File: src/rtl/requant_relu_if.sv
// Stream interface between the PE array, the requant/ReLU stage and the pooling write port.
// The bias field exists only when REQUANT_BIAS_EN is defined.
interface requant_relu_if #(
    parameter int PSUM_BITWIDTH    = 32,
    parameter int DATA_BITWIDTH    = 8,
    parameter int ADDRESS_BITWIDTH = 12,
    parameter int SHIFT_BITWIDTH   = 5
) ();
    logic                               enable;
    logic                               set_info;
    logic        [ADDRESS_BITWIDTH-1:0] e_size;
    logic        [ADDRESS_BITWIDTH-1:0] f_size;
    logic        [SHIFT_BITWIDTH-1:0]   shift;
    logic                               relu;
`ifdef REQUANT_BIAS_EN
    logic signed [PSUM_BITWIDTH-1:0]    bias;
`endif
    logic signed [PSUM_BITWIDTH-1:0]    psum_in;
    logic                               psum_valid;
    logic                               psum_ready;
    logic signed [DATA_BITWIDTH-1:0]    data_out;
    logic        [ADDRESS_BITWIDTH-1:0] e_out;
    logic        [ADDRESS_BITWIDTH-1:0] f_out;
    logic                               out_valid;
    logic                               out_ready;
    logic                               busy;
    logic                               done;

    modport slave (
        input  enable, set_info, e_size, f_size, shift, relu,
`ifdef REQUANT_BIAS_EN
        input  bias,
`endif
        input  psum_in, psum_valid, out_ready,
        output psum_ready, data_out, e_out, f_out, out_valid, busy, done
    );

    modport master (
        output enable, set_info, e_size, f_size, shift, relu,
`ifdef REQUANT_BIAS_EN
        output bias,
`endif
        output psum_in, psum_valid, out_ready,
        input  psum_ready, data_out, e_out, f_out, out_valid, busy, done
    );
endinterface

File: src/rtl/requant_relu.sv
// Requantization stage: rounding right shift, optional ReLU, saturation, raster (e,f) tagging.
// Define REQUANT_BIAS_EN to add a per-frame bias that is summed in before the shift.
module requant_relu #(
    parameter int PSUM_BITWIDTH    = 32,
    parameter int DATA_BITWIDTH    = 8,
    parameter int ADDRESS_BITWIDTH = 12,
    parameter int SHIFT_BITWIDTH   = 5
) (
    input  logic           clk,
    input  logic           rst,
    requant_relu_if.slave  bus
);

    localparam int SUM_W = PSUM_BITWIDTH + 2;
    localparam int CNT_W = 2 * ADDRESS_BITWIDTH;
    localparam logic        [CNT_W-1:0]            CNT_ONE  = CNT_W'(1);
    localparam logic        [ADDRESS_BITWIDTH-1:0] ADDR_ONE = ADDRESS_BITWIDTH'(1);
    localparam logic signed [SUM_W-1:0]            MAX_V    = SUM_W'((2 ** (DATA_BITWIDTH - 1)) - 1);
    localparam logic signed [SUM_W-1:0]            MIN_V    = ~MAX_V;

    typedef enum logic [1:0] {
        IDLE = 2'd0,
        RUN  = 2'd1,
        DONE = 2'd2
    } state_t;

    state_t r_state;
    state_t w_nextState;

    logic        [ADDRESS_BITWIDTH-1:0] r_eSize;
    logic        [ADDRESS_BITWIDTH-1:0] r_fSize;
    logic        [SHIFT_BITWIDTH-1:0]   r_shift;
    logic                               r_relu;
    logic        [CNT_W-1:0]            r_total;
    logic        [CNT_W-1:0]            r_inCount;
    logic        [ADDRESS_BITWIDTH-1:0] r_eOut;
    logic        [ADDRESS_BITWIDTH-1:0] r_fOut;
`ifdef REQUANT_BIAS_EN
    logic signed [PSUM_BITWIDTH-1:0]    r_bias;
`endif

    logic                               r_s1Valid;
    logic signed [SUM_W-1:0]            r_s1Val;
    logic                               r_s2Valid;
    logic signed [DATA_BITWIDTH-1:0]    r_dataOut;

    logic                               w_cfgLoad;
    logic                               w_outFire;
    logic                               w_s2Adv;
    logic                               w_s1Adv;
    logic                               w_psumReady;
    logic                               w_inFire;
    logic                               w_lastCol;
    logic                               w_lastPix;
    logic signed [SUM_W-1:0]            w_round;
    logic signed [SUM_W-1:0]            w_bias;
    logic signed [SUM_W-1:0]            w_sum;
    logic signed [SUM_W-1:0]            w_shifted;
    logic signed [DATA_BITWIDTH-1:0]    w_sat;

    assign w_cfgLoad   = (r_state == IDLE) && bus.enable && bus.set_info;
    assign w_outFire   = bus.enable && r_s2Valid && bus.out_ready;
    assign w_s2Adv     = bus.enable && (!r_s2Valid || bus.out_ready);
    assign w_s1Adv     = bus.enable && (!r_s1Valid || w_s2Adv);
    assign w_psumReady = (r_state == RUN) && (r_inCount < r_total) && w_s1Adv;
    assign w_inFire    = bus.psum_valid && w_psumReady;
    assign w_lastCol   = (r_fOut == (r_fSize - ADDR_ONE));
    assign w_lastPix   = w_lastCol && (r_eOut == (r_eSize - ADDR_ONE));

`ifdef REQUANT_BIAS_EN
    assign w_bias = SUM_W'(r_bias);
`else
    assign w_bias = '0;
`endif

    // Two guard bits keep psum + bias + half-LSB from overflowing before the shift.
    assign w_round   = (r_shift == '0) ? '0 : (SUM_W'(1) <<< (r_shift - 1'b1));
    assign w_sum     = SUM_W'(bus.psum_in) + w_bias + w_round;
    assign w_shifted = w_sum >>> r_shift;

    always_comb begin
        w_sat = r_s1Val[DATA_BITWIDTH-1:0];
        if (r_relu && (r_s1Val < 0)) begin
            w_sat = '0;
        end else if (r_s1Val > MAX_V) begin
            w_sat = MAX_V[DATA_BITWIDTH-1:0];
        end else if (r_s1Val < MIN_V) begin
            w_sat = MIN_V[DATA_BITWIDTH-1:0];
        end
    end

    always_ff @(posedge clk or negedge rst) begin
        if (!rst) begin
            r_state <= IDLE;
        end else begin
            r_state <= w_nextState;
        end
    end

    always_comb begin
        w_nextState = r_state;
        case (r_state)
            IDLE:    if (w_cfgLoad) w_nextState = RUN;
            RUN:     if (w_outFire && w_lastPix) w_nextState = DONE;
            DONE:    w_nextState = IDLE;
            default: w_nextState = IDLE;
        endcase
    end

    // Frame configuration is only captured from IDLE, so a stray set_info mid-frame is harmless.
    always_ff @(posedge clk or negedge rst) begin
        if (!rst) begin
            r_eSize <= '0;
            r_fSize <= '0;
            r_shift <= '0;
            r_relu  <= 1'b0;
            r_total <= '0;
`ifdef REQUANT_BIAS_EN
            r_bias  <= '0;
`endif
        end else if (w_cfgLoad) begin
            r_eSize <= bus.e_size;
            r_fSize <= bus.f_size;
            r_shift <= bus.shift;
            r_relu  <= bus.relu;
            r_total <= CNT_W'(bus.e_size) * CNT_W'(bus.f_size);
`ifdef REQUANT_BIAS_EN
            r_bias  <= bus.bias;
`endif
        end
    end

    always_ff @(posedge clk or negedge rst) begin
        if (!rst) begin
            r_inCount <= '0;
            r_eOut    <= '0;
            r_fOut    <= '0;
        end else if (w_cfgLoad) begin
            r_inCount <= '0;
            r_eOut    <= '0;
            r_fOut    <= '0;
        end else begin
            if (w_inFire) begin
                r_inCount <= r_inCount + CNT_ONE;
            end
            if (w_outFire && (r_state == RUN)) begin
                if (w_lastPix) begin
                    r_eOut <= '0;
                    r_fOut <= '0;
                end else if (w_lastCol) begin
                    r_eOut <= r_eOut + ADDR_ONE;
                    r_fOut <= '0;
                end else begin
                    r_fOut <= r_fOut + ADDR_ONE;
                end
            end
        end
    end

    // Each stage loads when it is empty or its content leaves in the same cycle.
    always_ff @(posedge clk or negedge rst) begin
        if (!rst) begin
            r_s1Valid <= 1'b0;
            r_s1Val   <= '0;
            r_s2Valid <= 1'b0;
            r_dataOut <= '0;
        end else begin
            if (w_s1Adv) begin
                r_s1Valid <= w_inFire;
                if (w_inFire) begin
                    r_s1Val <= w_shifted;
                end
            end
            if (w_s2Adv) begin
                r_s2Valid <= r_s1Valid;
                if (r_s1Valid) begin
                    r_dataOut <= w_sat;
                end
            end
        end
    end

    assign bus.psum_ready = w_psumReady;
    assign bus.out_valid  = r_s2Valid;
    assign bus.data_out   = r_dataOut;
    assign bus.e_out      = r_eOut;
    assign bus.f_out      = r_fOut;
    assign bus.busy       = (r_state == RUN);
    assign bus.done       = (r_state == DONE);

endmodule

File: src/flat_wrapper.sv
// flat-port wrapper written by rule: the top's interface ports become plain ports
module requant_relu_flat 
#(
    parameter int PSUM_BITWIDTH    = 32,
    parameter int DATA_BITWIDTH    = 8,
    parameter int ADDRESS_BITWIDTH = 12,
    parameter int SHIFT_BITWIDTH   = 5
)
  (clk, rst, bus_enable, bus_set_info, bus_e_size, bus_f_size, bus_shift, bus_relu, bus_psum_in, bus_psum_valid, bus_out_ready, bus_psum_ready, bus_data_out, bus_e_out, bus_f_out, bus_out_valid, bus_busy, bus_done);
  requant_relu_if #(.PSUM_BITWIDTH(PSUM_BITWIDTH), .DATA_BITWIDTH(DATA_BITWIDTH), .ADDRESS_BITWIDTH(ADDRESS_BITWIDTH), .SHIFT_BITWIDTH(SHIFT_BITWIDTH)) bus_i ();
  input  logic clk;
  input  logic rst;
  input wire logic [$bits(bus_i.enable)-1:0] bus_enable;
  input wire logic [$bits(bus_i.set_info)-1:0] bus_set_info;
  input wire logic [$bits(bus_i.e_size)-1:0] bus_e_size;
  input wire logic [$bits(bus_i.f_size)-1:0] bus_f_size;
  input wire logic [$bits(bus_i.shift)-1:0] bus_shift;
  input wire logic [$bits(bus_i.relu)-1:0] bus_relu;
  input wire logic [$bits(bus_i.psum_in)-1:0] bus_psum_in;
  input wire logic [$bits(bus_i.psum_valid)-1:0] bus_psum_valid;
  input wire logic [$bits(bus_i.out_ready)-1:0] bus_out_ready;
  output wire logic [$bits(bus_i.psum_ready)-1:0] bus_psum_ready;
  output wire logic [$bits(bus_i.data_out)-1:0] bus_data_out;
  output wire logic [$bits(bus_i.e_out)-1:0] bus_e_out;
  output wire logic [$bits(bus_i.f_out)-1:0] bus_f_out;
  output wire logic [$bits(bus_i.out_valid)-1:0] bus_out_valid;
  output wire logic [$bits(bus_i.busy)-1:0] bus_busy;
  output wire logic [$bits(bus_i.done)-1:0] bus_done;
  assign bus_i.enable = bus_enable;
  assign bus_i.set_info = bus_set_info;
  assign bus_i.e_size = bus_e_size;
  assign bus_i.f_size = bus_f_size;
  assign bus_i.shift = bus_shift;
  assign bus_i.relu = bus_relu;
  assign bus_i.psum_in = bus_psum_in;
  assign bus_i.psum_valid = bus_psum_valid;
  assign bus_i.out_ready = bus_out_ready;
  assign bus_psum_ready = bus_i.psum_ready;
  assign bus_data_out = bus_i.data_out;
  assign bus_e_out = bus_i.e_out;
  assign bus_f_out = bus_i.f_out;
  assign bus_out_valid = bus_i.out_valid;
  assign bus_busy = bus_i.busy;
  assign bus_done = bus_i.done;
  requant_relu #(.PSUM_BITWIDTH(PSUM_BITWIDTH), .DATA_BITWIDTH(DATA_BITWIDTH), .ADDRESS_BITWIDTH(ADDRESS_BITWIDTH), .SHIFT_BITWIDTH(SHIFT_BITWIDTH)) u_core (.clk(clk), .rst(rst), .bus(bus_i));
endmodule
File: config.mk
export PLATFORM = asap7
export DESIGN_NAME = requant_relu_flat
export DESIGN_NICKNAME = d
export VERILOG_FILES = /design/src/rtl/requant_relu_if.sv /design/src/rtl/requant_relu.sv /design/src/flat_wrapper.sv
export SDC_FILE = /design/constraint.sdc
export NUM_CORES = 1
export LEC_CHECK = 0
export BUFFER_PORTS_ARGS = -buffer_cell BUFx2_ASAP7_75t_R
export CORE_UTILIZATION = 50
export CORNER = WC
export CTS_CLUSTER_DIAMETER = 10
export DETAILED_ROUTE_END_ITERATION = 7
export HOLD_SLACK_MARGIN = 12.0
export PLACE_DENSITY = 0.74
export SETUP_SLACK_MARGIN = 5.0
export SYNTH_ARGS = -nofsm -noshare
export SYNTH_HDL_FRONTEND = slang
export SYNTH_SLANG_ARGS = --single-unit
File: constraint.sdc
# times in ps, capacitances in fF
create_clock -name clk -period 1580 [get_ports clk]
set_input_delay 79 -clock clk [delete_from_list [all_inputs] [get_ports clk]]
set_output_delay 79 -clock clk [all_outputs]
set_load 1 [all_outputs]
### Yosys cells after proc, flatten, opt, wreduce, memory -nomap -nowiden

Cells that the tools add are included.
Widths: inputs -> output; s select.

| cells by class | value |
|---|---|
| add/subtract/negate cells | 7 |
| reductions and logical operators | 26 |
| multiply operators | 1 |
| mux-type cells | 17 |
| magnitude comparators | 4 |
| equality and inequality tests | 6 |
| shift operators | 2 |

Operator list:

| kind | count |
|---|---|
| $mux 12 | 8 |
| $mux 24 | 2 |
| $add 32x34->34 | 1 |
| $gt 34x8->1 const B | 1 |
| $lt 34x1->1 const B | 1 |
| $lt 34x8->1 const B | 1 |
| $mux 34 | 1 |
| $sshl 1x5->34 const A | 1 |
| $sshr 34x5->34 | 1 |
| $add 12x1->12 const B | 2 |
| $add 24x1->24 const B | 1 |
| $eq 12x12->1 | 2 |
| $lt 24x24->1 | 1 |
| $mul 12x12->24 | 1 |
| $mux 8 | 3 |
| $sub 12x1->12 const B | 2 |
| $logic_and 1x1->1 | 13 |
| $reduce_and 2->1 | 4 |
| $logic_not 5->1 | 1 |
| $sub 5x1->5 const B | 1 |
| $mux 2 | 2 |
| $ne 2x1->1 const B | 2 |
| $pmux 2 s2 | 1 |
| $reduce_bool 2->1 | 2 |
| other kinds (6) | 8 |

| storage, ports and cells | value |
|---|---|
| logic and storage cells | 76 |
| bits in registers | 148 |
| bits of input ports | 68 |

### Logic depth before layout (Yosys ltp)

Gate-level depths: netlist of run 1.

| depth | value |
|---|---|
| depth after elaboration | 9 |
| depth in mapped cells | 26 |

### Least setup slack after synthesis of run 1

Ideal clock, no wire load.

| timing | value |
|---|---|
| path kind | input-to-reg |
| start point | input bus_f_size[3] |
| end point | register u_core.r_total[23] |
| buffers on the path | 2 |
| path slack | 248.5 ps |
| data required time | 1,545.8 ps |
| data arrival time | 1,297.4 ps |
| stages on the path | 22 |
| cells stage by stage | BUFx2 > BUFx2 > NAND2x1 > FAx1 > FAx1 > XOR2x2 > FAx1 > FAx1 > AND2x2 > AO221x1 > OA222x2 > AOI221x1 > OR3x1 > AO211x2 > AND4x1 > AO221x1 > OA211x2 > OA211x2 > OR4x1 > OA21x2 > NOR2x1 > OA22x2 |

| on the way | value |
|---|---|
| cells in the longest elaborated chain, start to end | 1 |

Ends and longest elaborated chain:

| item | line | RTL |
|---|---|---|
| from (decl) | flat_wrapper.sv:16 | `input wire logic [$bits(bus_i.f_size)-1:0] bus_f_size;` |
| $mul 12x12->24 | requant_relu.sv:126 | `r_total <= CNT_W'(bus.e_size) * CNT_W'(bus.f_size);` |
| to (signal assigned) | requant_relu.sv:126 |  |
| to (decl) | requant_relu.sv:34 | `logic [CNT_W-1:0] r_total;` |

No other way between the ends.
A chain may end at the register's enable or synchronous reset.

### Final worst setup path of run 1

| timing | value |
|---|---|
| start point | input bus_f_size[4] |
| end point | register u_core.r_total[23] |

The elaborated chain is that of the path after synthesis.

==> results of run 1 <==
[layout make-up]
| cell class | count | area share |
|---|---|---|
| inverters | 267 | 0.0412 |
| clock buffers | 21 | 0.0209 |
| flip-flops and latches | 146 | 0.194 |
| well taps | 170 | 0.0174 |
| clock inverters | 11 | 0.00613 |
| tie cells | 146 | 0.0224 |
| repair buffers | 121 | 0.0323 |
| multi-input cells | 1672 | 0.666 |
[power groups by stage]
stage                     combinational, mW  clock [mW]  sequential (mW)
final                                 0.529       0.108            0.150
after global routing                  0.552       0.112            0.152
after CTS                             0.526       0.109            0.150
after detailed placement              0.525           0            0.151
after global placement                0.519           0            0.150
after floorplan                       0.479           0            0.143
[state kept, by name, summed over array words and instances, names as in the netlist]
name and cells:
u_core.bus.data_out 8, u_core.bus.e_out 12, u_core.bus.f_out 12, u_core.bus.out_valid 1, u_core.r_eSize 12, u_core.r_fSize 12, u_core.r_inCount 24, u_core.r_relu 1
u_core.r_s1Val 32, u_core.r_s1Valid 1, u_core.r_shift 5, u_core.r_state 2, u_core.r_total 24
[metrics by stage]
stage	instance area, um^2	std cells
after floorplan	274	2373
after global routing	285	2554
after global placement	277	2516
after detailed placement	277	2516
after CTS	285	2554
final	285	2554
[worst min-delay path by stage]
stage                                 start                endpoint  slack, ps  cells after the start
after floorplan                         rst  u_core.bus.data_out[0]         51                      0
after global placement    u_core.r_total[3]       u_core.r_total[3]         83                      1
after detailed placement  u_core.r_total[3]       u_core.r_total[3]         83                      1
after CTS                      bus_shift[0]       u_core.r_shift[0]         14                      3
after global routing           bus_shift[2]       u_core.r_shift[2]         13                      3
final                                   rst    u_core.r_inCount[20]         18                      3
[Yosys cell counts (all sizes together)]
cell type,n,area share
OA22,8,0.0044
TIEHI,1,0.00016
AO31,5,0.0044
AOI22,9,0.0049
AO221,25,0.014
AO222,2,0.0013
OA33,2,0.0011
OA211,73,0.032
AND4,51,0.020
NOR3,11,0.0066
AND2,239,0.078
AOI221,15,0.011
AND5,19,0.0083
INV,267,0.044
BUF,142,0.041
AO32,24,0.010
XNOR2,129,0.077
NAND3,4,0.0024
AND3,88,0.029
OR5,9,0.0039
AO21,176,0.057
NOR2,111,0.036
OA21,75,0.029
OR2,56,0.018
AO211,3,0.0026
OR4,35,0.013
XOR2,54,0.032
AO22,20,0.0098
AOI21,32,0.014
DFFASRHQN,146,0.21
FA,94,0.072
OR3,80,0.026
NAND2,132,0.043
MAJ,26,0.013
OAI21,38,0.017
OA31,8,0.0065
AOI211,7,0.0046
OAI22,4,0.0022
OA222,7,0.0046
AO33,1,0.00054
[layer usage]
metal | track usage | vias up | part of all wire | wire length, um
M7 | 0 | - | 0 | 0
M6 | 0 | 0 | 0 | 0
M5 | 0.0191 | 0 | 0.016 | 100
M4 | 0.0287 | 107 | 0.12 | 714
M3 | 0.240 | 1448 | 0.51 | 3110
M2 | 0.272 | 11600 | 0.36 | 2180
M1 | - | 7540 | - | -
[tightest hold or removal path, delay by kind of cell]
kind / cells / cell delay (ps)
buf+inv: 3 / 96
[logic make-up (layout without fill, tap and decap cells)]
| family | after synthesis | after routing |
|---|---|---|
| DFF | 146 | 146 |
| other | 1 | 146 |
| and+or+nand+nor | 835 | 835 |
| buffers and inverters | 409 | 420 |
| xor gates and xnor gates | 183 | 183 |
| adders and majority gates | 120 | 120 |
| AOI/OAI and AO/OA | 534 | 534 |
==> results.txt, run 1 <==
After clock tree synthesis, the repair step resized 0 gates. The depth of the most critical reg-to-reg path was 17. The number of buffers inserted to repair setup after CTS was 0; the switching power as a share of total power was 0.417. The run gives 0 as the number of pins with negative max-slew slack in the final report.

The xor and xnor fraction of the mapped netlist area was 0.110; the row count was 85. The mean instance size in the synthesized netlist is 0.120 um^2, and the headroom to the max-slew limit is 0.144. The proportion of synthesized chip area in sequential cells came out at 0.207. In this run, CTS created clock tree buffers numbering 17. The critical path endpoint is u_core.r_total[23]. The logs give 4 for the first-pass iteration count of the detailed router and 4710 um for the sum of net half-perimeters after detailed placement. The total buffers and inverters traversed by the critical path was 4.

The signal on the critical path passes through BUFx2, AND2x2, XNOR2x2, XNOR2x2, FAx1, INVx1, FAx1, INVx1, FAx1, INVx1, FAx1, OR2x2, AND3x1, AO21x1, OR3x1, AO211x2, AND4x1, AO221x1, OA211x2, OA211x2, OR4x1, OA21x2, NOR2x1, OA22x2. The run gives 2,533 as the number of nets at the end of the flow. The part of the cycle the worst path needs is 0.840, and the pin count of the biggest net entering global routing is 82. 0 antenna diodes ended up in the layout. The post-synthesis to final-layout area growth is 6.48%. Peak per-stage delay on the critical path: 166 ps. TritonCTS built the clock tree. Via count of the first global-routing pass: 18,600. Summed over all nets, the switching power comes to 328 uW. The detail route stage leaves a number of antenna-violating nets equal to 0. The die outline width is 25.2 um, and the clock skew after layout is 10.4 ps.

The worst register-to-register path begins at u_core.r_shift[3]. In this run the worst path has a maximum fanout of 15. The logs give 0.538 for the utilization of the core after routing and 0.616 for the final estimated routing congestion in global placement. Timing analysis after detailed placement gives a worst setup slack of 147 ps. The number of hold buffers added after CTS is 6, and the average routed wire per standard cell is 2.39 um. For the buffer levels on the longest clock path, the log shows 2. Shortest period the worst path allows: 1328 ps. Synthesis handed over a netlist of 2,228 instances. The total global-route track usage is 0.115. The fraction of the mapped netlist area in compound gates is 0.231, and the number of buffer cells added on primary ports is 103. The maximum resistive drop on vdd is 1.28 mV. The worst setup path is of the primary input to flop kind. Area fraction in and, or, nand and nor cells after synthesis: 0.284.

The routed layout has 20,700 vias. By area, the combinational part of the netlist is dominated by simple AND/OR/NAND/NOR gates. The number of vias per cell after detailed routing was 8.10; the synthesis-stage register bit count was 146. The summed negative setup slack over all endpoints is 0 ps.

The run gives 268 um^2 as the post-synthesis instance area. The flow ran to the end, and the final reports show no timing, DRC or antenna violations. The library cell contributing the largest single delay on the critical path is FAx1_ASAP7_75t_R.

The worst reg2reg path endpoint was u_core.r_s1Val[7]. For the worst-skew pair later-pin latency, the log shows 119 ps. Setup slack on the worst reg-to-reg path comes out at 449 ps. In the final layout, the multi-input gates occupy 190 um^2.

Path class of the lowest-slack min-delay path: primary input to async pin. The number of max-cap violations was 0; the top-level I/O count was 104. The tools report the sequential share of power as 0.191.

The core region is 530 um^2. For the critical path data arrival time, the log shows 1399 ps. Clock tree synthesis found a total of 146 sinks. Summed over all layers, the global routing overflow is 0.

Dominant delay contributor by cell family on the critical path: adder cells. Most numerous cell on the critical path: FAx1_ASAP7_75t_R. The clock network fraction of design power was 0.137.

Leaving out fill and tap cells, the most frequent cell in the layout is INVx1_ASAP7_75t_R. Setup violations remaining at the end of the flow were counted as 0. Fill cells in the final layout number 2,677. The effective utilization at floorplan was 0.505; the number of H-tree branching levels was 4. Setup repair after global routing left no endpoint under its margin. Root cell of the clock tree: BUFx8_ASAP7_75t_R. The cell area power density is 2760 nW/um^2, and the post-route worst hold slack is 18.1 ps. The total number of yosys warnings came out at 1.

At the pin with the least slew margin, the transition time is 274 ps. In this run, the number of DRC markers left after iteration 0 of detailed routing was 591. The internal power was 456 uW. The final hold violation count was 0; the share of final-layout standard cells stronger than drive strength 1 was 0.356. Relative contribution of combinational cells to total power: 0.672. The tools report the kind of end point of the critical path as a flop. Registers take 55.3 um^2. The tools report the global-route wire length before repair as 9610 um. Across all setup checks in the final design, the least slack found is 252 ps.

Tracing the worst setup path back leads to its startpoint at bus_f_size[4]. The fmax is 753 MHz, and the number of stages on the worst setup path is 24. Summing internal, switching and leakage power gives 787 uW.

The clock-pin slew on the worst setup and hold paths is 19 ps, and the arithmetic-cell share of the synthesized area counting full adders, half adders and majority gates is 0.0843. For the overall routed net length, the log shows 6110 um. The total leakage power was 2940 nW. For the die outline area, the log shows 633 um^2. Number of distinct library cells after synthesis: 49. The worst setup path is launched from a primary input.

In the routed design, unresolved DRC markers number 0. The library cells used most frequently in the layout, excluding fill and tap cells, are INVx1_ASAP7_75t_R, AND2x2_ASAP7_75t_R, AO21x1_ASAP7_75t_R. In this run the vertical extent of the chip is 25.2 um.

STA puts the critical path data required time at 1652 ps.
Power figures use the tool's default switching activity.
==> inputs of run 2 (changes only) <==
ABC_AREA = 1   (was unset)
clock period = 1320 ps   (was 1580 ps; I/O delays follow)
==> results.txt, run 2 <==
Using the TritonRoute via totals, the vias-per-cell ratio works out to 7.27. The clock skew after layout is 10.6 ps, and the final global-route overflow total is 0. Of all cell types, the one taking the most synthesized area is DFFASRHQNx1_ASAP7_75t_R. After synthesis the netlist holds a flip-flop and latch count of 146.

The clock drives 146 sinks. The kind of end point of the critical path is a flop. The die is 25.2 um tall. For the number of pins with negative max-slew slack in the final report, the log shows 0. The part of the cycle the worst path needs is 0.834, and the required time of the critical path is 1390 ps. TritonCTS built the clock tree. The top cell types in the final layout, fill and taps aside, are INVx1_ASAP7_75t_R, AND2x2_ASAP7_75t_R, NAND2x1_ASAP7_75t_R.

Static timing analysis puts the maximum clock frequency at 908 MHz. The run gives 85 as the row count. For this run, the number of standard cells in the final layout without fillers is 2,731. The number of max-cap violations is 0. The flow ran to the end, and the final reports show no timing, DRC or antenna violations.

The tightest min-delay check is of the primary input to flop type. For this design the ratio of total power to cell area is 3720 nW/um^2. In the final layout, the registers with the most flip-flops are u_core.r_s1Val: 32 flops, u_core.r_inCount: 24 flops, u_core.r_total: 24 flops. The area share of the largest cell type after synthesis works out to 0.205. Path type of the worst setup path: primary input to flop. The number of distinct library cells after synthesis came out at 47. Routability-driven placement finished with a final weighted congestion of 0.613.

The clock tree synthesis step divided the H-tree into 4 levels. Clock-pin slew was measured on the worst setup and hold paths at 19 ps. The detailed router put a total of 1900 um of wire on M2. The total global-route track usage came out at 0.107. The floorplan core area was 532 um^2.

Clock tree synthesis selected as its root buffer the cell BUFx8_ASAP7_75t_R. The share of final-layout standard cells stronger than drive strength 1 was 0.254; the shortest period the worst path allows was 1101 ps. The detail route stage leaves a number of antenna-violating nets equal to 0. Wires add up to 5550 um.

The worst setup path is launched from a primary input. The most common cell after layout, fill and taps aside was INVx1_ASAP7_75t_R. The first global-routing pass estimated 9010 um of wire. 104 I/O pins were placed. For the count of endpoints failing setup in the final report, the log shows 0.

The repair_antennas step left the layout with diodes totalling 0. The main flop type after synthesis is DFFASRHQNx1_ASAP7_75t_R. Detailed routing inserted a total of 19,800 vias. Entering global routing, the biggest net connects 68 pins. The headroom to the max-slew limit is 0.243. The commonest cells after synthesis are INVx1_ASAP7_75t_R, AND2x2_ASAP7_75t_R, NAND2x1_ASAP7_75t_R.

The logs give 270 um^2 for the post-synthesis instance area and 2,663 for the instance count after placement with tap cells included. The most repeated cell in the gate-level netlist after synthesis is INVx1_ASAP7_75t_R. The share of flip-flops with an asynchronous set or reset is 1.00, and the routed length on M4 is 451 um. Proportion of synthesized chip area in sequential cells: 0.205. Summed negative setup slack over all endpoints: 0 ps. The run gives 3050 um as the detailed-routed wire length on M3. The tools report the maximum resistive drop on vdd as 1.95 mV.

Counting flops per register, the top entry is u_core.r_s1Val. The mean instance size in the synthesized netlist is 0.115 um^2, and the post-synthesis to final-layout area growth is 7.92%. Counting every instance in the synthesized netlist gives 2,340. Yosys attributes the largest share of cell area to DFFASRHQNx1_ASAP7_75t_R, AOI21x1_ASAP7_75t_R, OAI21x1_ASAP7_75t_R.

At the worst endpoint, the arrival time is 1172 ps. Final hold violation count: 0. After detailed routing, the number of remaining DRC violations is 0.

The first routing iteration left 372 violations. The tools report the effective utilization at floorplan as 0.508. For the pin with the worst max-slew slack, the measured transition is 242 ps.

The worst-skew pair later-pin latency was 117 ps. Setup repair after global routing left no endpoint under its margin. The number of hold buffers added after CTS was 36; the number of buffers inserted to repair setup after CTS was 0. The maximum fanout along the worst path was 15; the via count of the first global-routing pass was 18,600.

The die is 25.2 um wide. Post-CTS repair changed the size of 0 cells. The first-pass iteration count of the detailed router came out at 6. The average routed wire per standard cell is 2.03 um, and the number of nets at the end of the flow is 2,710. For the total power, the log shows 1.08 mW. The register with the most flip-flops in the layout has 32 of them.

Port buffering added 103 buffers. In this run the static leakage power is 2890 nW. The total number of yosys warnings was 1; the buffer levels on the longest clock path was 2. The sum of net half-perimeters after detailed placement came out at 4580 um.

The die outline area was 637 um^2; the number of buffers created by CTS was 17.
run 2: worst paths after layout:
path / to / depth (start not counted) / startpoint / slack (ps)
hold reg to reg: u_core.bus.e_out[8] / 1 / u_core.bus.e_out[8] / 85
setup / recovery: u_core.r_total[21] / 24 / bus_f_size[5] / 219
max in group asynchronous: u_core.r_fSize[9] / 4 / rst / 1075
hold / removal: u_core.r_s1Val[12] / 3 / bus_psum_valid / 17
setup reg to reg: u_core.r_s1Val[0] / 19 / u_core.r_shift[3] / 223
min in group asynchronous: u_core.r_shift[0] / 3 / rst / 19
run 2: cells by family (layout without fill, tap and decap cells):
family / Yosys count / after routing / share of synthesized area
other: 1 / 146 / 0.000162
AND/OR/NAND/NOR: 834 / 834 / 0.284
AO/OA/AOI/OAI: 651 / 651 / 0.265
flip-flops: 146 / 146 / 0.205
adder cells (fa/ha/maj): 101 / 101 / 0.0745
XOR/XNOR: 130 / 130 / 0.0772
buffers and inverters: 477 / 553 / 0.0934
run 2: through the flow:
step / instance area (um^2) / setup slack [ps] / hold slack (ps) / util
4_1_cts: 291 / 227 / 15.2 / 0.548
5_1_grt: 291 / 174 / 13.0 / 0.548
6_report: 291 / 219 / 16.8 / 0.548
3_5_place_dp: 281 / 141 / 84.0 / 0.529
2_1_floorplan: 276 / 252 / 37.8 / -
3_3_place_gp: 281 / 157 / 81.3 / 0.529
run 2: cell type report:
cell class,instances,area [um^2]
repair buffers,156,11.7
clock inverters,15,2.16
well taps,170,4.96
flip-flops and latches,146,55.3
clock buffers,17,5.31
fillers,2788,240
multi-input cells,1716,189
inverters,365,16.2
tie cells,146,6.39
run 2: per-layer routing:
| layer | global-route usage | part of all wire |
|---|---|---|
| M7 | 0.00131 | 0.0014 |
| M6 | 0.0000980 | 0 |
| M5 | 0.0232 | 0.027 |
| M4 | 0.0182 | 0.081 |
| M3 | 0.240 | 0.55 |
| M2 | 0.230 | 0.34 |
run 2: worst max-delay path, cell delays in order:
cell and delay (ps):
BUFx2_ASAP7_75t_R 20, BUFx2_ASAP7_75t_R 58, NAND2x1_ASAP7_75t_R 38, XOR2x2_ASAP7_75t_R 57, XOR2x2_ASAP7_75t_R 43, AND2x2_ASAP7_75t_R 35, FAx1_ASAP7_75t_R 81, INVx1_ASAP7_75t_R 33
FAx1_ASAP7_75t_R 75, INVx1_ASAP7_75t_R 29, FAx1_ASAP7_75t_R 138, NOR2x1_ASAP7_75t_R 40, INVx1_ASAP7_75t_R 26, NAND2x1_ASAP7_75t_R 30, OA211x2_ASAP7_75t_R 48, AOI211x1_ASAP7_75t_R 16
OA21x2_ASAP7_75t_R 48, AO21x1_ASAP7_75t_R 40, AO21x1_ASAP7_75t_R 35, AO21x1_ASAP7_75t_R 45, AO21x1_ASAP7_75t_R 47, AO21x1_ASAP7_75t_R 42, XOR2x2_ASAP7_75t_R 50, AO21x1_ASAP7_75t_R 26
run 2: power breakdown:
group / switching (mW) / total (mW) / internal (mW)
sequential: 0.0435 / 0.196 / 0.152
combinational: 0.424 / 0.763 / 0.337
clock: 0.0509 / 0.124 / 0.0734
==> inputs of run 3 (changes only) <==
ABC_AREA = 0   (was 1)
PLACE_DENSITY = 0.77   (was 0.74)
clock period = 970 ps   (was 1320 ps; I/O delays follow)
==> results.txt, run 3 (same netlist as run 1, synthesis figures left out) <==
The critical path data arrival time is 1256 ps. Setup repair after global routing could not meet its margin everywhere. The height of the chip is 25.2 um. The repair_antennas step left the layout with diodes totalling 0.

The via count of the first global-routing pass was 19,800; the number of clock sinks was 146. Data on the critical path is required at its endpoint by 1042 ps. The tools report the sequential share of power as 0.173. The first global-routing pass estimated 9900 um of wire. The smallest clock period supported by the final layout is computed as 1184 ps.

Timing would allow up to 845 MHz. The effective utilization at floorplan is 0.505, and the average routed wire per standard cell is 2.24 um. At the later pin of the worst-skew pair, clock insertion delay measures 118 ps.

The number of flip-flops under the largest register name was 32. The tools report the total global-route track usage as 0.119. TritonCTS built the clock tree. The clock skew after layout came out at 10.8 ps. The relative contribution of combinational cells to total power was 0.701; the first-pass iteration count of the detailed router was 4.

The buffer levels on the longest clock path is 2, and the top-level I/O count is 104. The run gives 839 uW as the internal power. The run gives 530 um^2 as the floorplan core area. The flow ran to the end, but the final reports show violations. Of all nets on the critical path, the largest fanout is 4. The part of the cycle the worst path needs came out at 1.22. The final instance area came out at 307 um^2. The final reports fail on setup timing. CTS placed an instance of BUFx8_ASAP7_75t_R at the clock tree root. The register with the most flip-flops in the final layout is u_core.r_s1Val.

Number of max-cap violations: 0. Summed over all layers, the global routing overflow is 0. The run gives -770 ps as the summed negative setup slack over all endpoints.

The largest registers in the layout are u_core.r_s1Val: 32 flops, u_core.r_inCount: 24 flops, u_core.r_total: 24 flops. Entering global routing, the biggest net connects 79 pins. The library cell used most frequently in the layout, excluding fill and tap cells, is BUFx2_ASAP7_75t_R. The run gives 3290 nW as the total leakage power.

The number of buffers created by CTS came out at 17. Final estimated routing congestion in global placement: 0.617. Once placement finished, the instance area stood at 294 um^2.

STA classifies the critical path startpoint as a primary input. After detailed routing, the number of vias per cell comes to 7.69. Setup violations remaining at the end of the flow were counted as 7. The tools report the DRC violation total after the first TritonRoute iteration as 602. The final hold violation count was 0; the share of final-layout standard cells stronger than drive strength 1 was 0.415.

For the pin with the worst max-slew slack, the measured transition is 258 ps. The sum of net half-perimeters after detailed placement is 5020 um. The total via count after detailed routing came out at 21,500. In the layout the commonest cells are BUFx2_ASAP7_75t_R, INVx1_ASAP7_75t_R, AND2x2_ASAP7_75t_R.

Relative to the synthesized area, the layout overhead comes to 14.4%. The die outline width is 25.2 um. The switching power as a share of total power works out to 0.403.

Least setup slack across all paths after layout: -214 ps. Summed over all layers, the routed wires come to 6240 um. Path type of the worst setup path: primary input to flop. The floorplan step defined a die boundary enclosing 633 um^2. The tools report the number of nets at the end of the flow as 2,772. Registers take 55.3 um^2. The maximum resistive drop on vdd is 2.72 mV, and the number of nets with antenna violations after detailed routing is 0. The headroom to the max-slew limit is 0.193, and the number of H-tree branching levels is 4.

Clock network fraction of design power: 0.126. The clock-pin slew on the worst setup and hold paths is 20 ps, and the net switching power of the design is 568 uW. Port buffering added 103 buffers.

Summing all multi-input logic gate instances after layout gives 191 um^2. Path class of the lowest-slack min-delay path: primary input to flop. The residual DRC count is 0. The floorplan has 85 rows. In this run the power density over the cells is 4600 nW/um^2.

The tools report the fill cell instance count of the final layout as 2,595. For the number of pins with negative max-slew slack in the final report, the log shows 0. Kind of end point of the critical path: a flop.
-- run 3: cell types whose count changed in the layout (fill, tap and decap cells not counted), moves of 82 or more --
| cell | change |
|---|---|
| NOR2x1_ASAP7_75t_R | -82 |
| XNOR2x2_ASAP7_75t_R | +115 |
| AOI21x1_ASAP7_75t_R | -163 |
| BUFx2_ASAP7_75t_R | +144 |
| OAI21x1_ASAP7_75t_R | -153 |
| INVx1_ASAP7_75t_R | -94 |
-- run 3: timing repair --
action / 4_1_cts / 5_1_grt
setup buffers: 6 / 9
hold buffers: 22 / 2
pin swaps: 26 / 36
endpoints found under the hold margin: 80 / 2
endpoints found under the setup margin: 7 / 12
-- run 3: through the flow --
stage                     power [mW]  worst slack [ps]  utilization  hold slack [ps]  std cells
after detailed placement        1.20              -340        0.553             76.6       2723
after floorplan                 1.01              -269            -             20.3       2373
final                           1.41              -214        0.578             19.3       2793
after global routing            1.46              -241        0.578             12.4       2793
after CTS                       1.40              -196        0.575             12.1       2783
after global placement          1.18              -301        0.553             72.3       2723
-- run 3: cell type report --
type	instances	share of cell area
inverters	267	0.0384
repair buffers	360	0.0951
flip-flops and latches	146	0.180
clock buffers	19	0.0185
clock inverters	13	0.00813
tie cells	146	0.0208
well taps	170	0.0162
multi-input cells	1672	0.622
-- run 3: final timing paths --
check / start / end / slack [ps] / depth (start not counted)
min reg2reg: u_core.r_inCount[22] / u_core.r_inCount[23] / 81 / 1
max reg2reg: u_core.r_shift[0] / u_core.r_s1Val[20] / 21 / 15
max in group asynchronous: rst / u_core.r_fSize[3] / 840 / 4
min in group asynchronous: rst / u_core.r_s1Val[23] / 25 / 4
max: bus_e_size[7] / u_core.r_total[23] / -214 / 21
min: bus_shift[0] / u_core.r_shift[0] / 19 / 4
-- run 3: layer usage --
metal	vias up	wire length [um]	global-route usage
M7	-	0	0
M3	1425	3310	0.255
M5	0	135	0.0237
M6	0	0	0
M4	127	722	0.0258
M1	8017	-	-
M2	11900	2070	0.268
-- run 3: worst max-delay path: stages --
cell and delay, ps:
BUFx6f_ASAP7_75t_R 22, AND2x4_ASAP7_75t_R 29, FAx1_ASAP7_75t_R 103, FAx1_ASAP7_75t_R 128, FAx1_ASAP7_75t_R 97, INVx1_ASAP7_75t_R 39, FAx1_ASAP7_75t_R 62, INVx1_ASAP7_75t_R 30
FAx1_ASAP7_75t_R 121, XOR2x2_ASAP7_75t_R 72, AND2x4_ASAP7_75t_R 32, AOI221x1_ASAP7_75t_R 27, OR3x1_ASAP7_75t_R 64, OR4x1_ASAP7_75t_R 65, MAJx2_ASAP7_75t_R 50, OA211x2_ASAP7_75t_R 64
OA211x2_ASAP7_75t_R 50, OR4x1_ASAP7_75t_R 60, OA21x2_ASAP7_75t_R 43, NOR2x1_ASAP7_75t_R 14, OA22x2_ASAP7_75t_R 32
-- run 3: power groups by stage --
stage               Combinational [mW]  Clock [mW]  Sequential [mW]
detailed placement               0.952           0            0.246
floorplan                        0.780           0            0.233
finish                           0.989       0.177            0.244
global placement                 0.938           0            0.245
CTS                              0.972       0.179            0.244
global route                      1.03       0.184            0.248
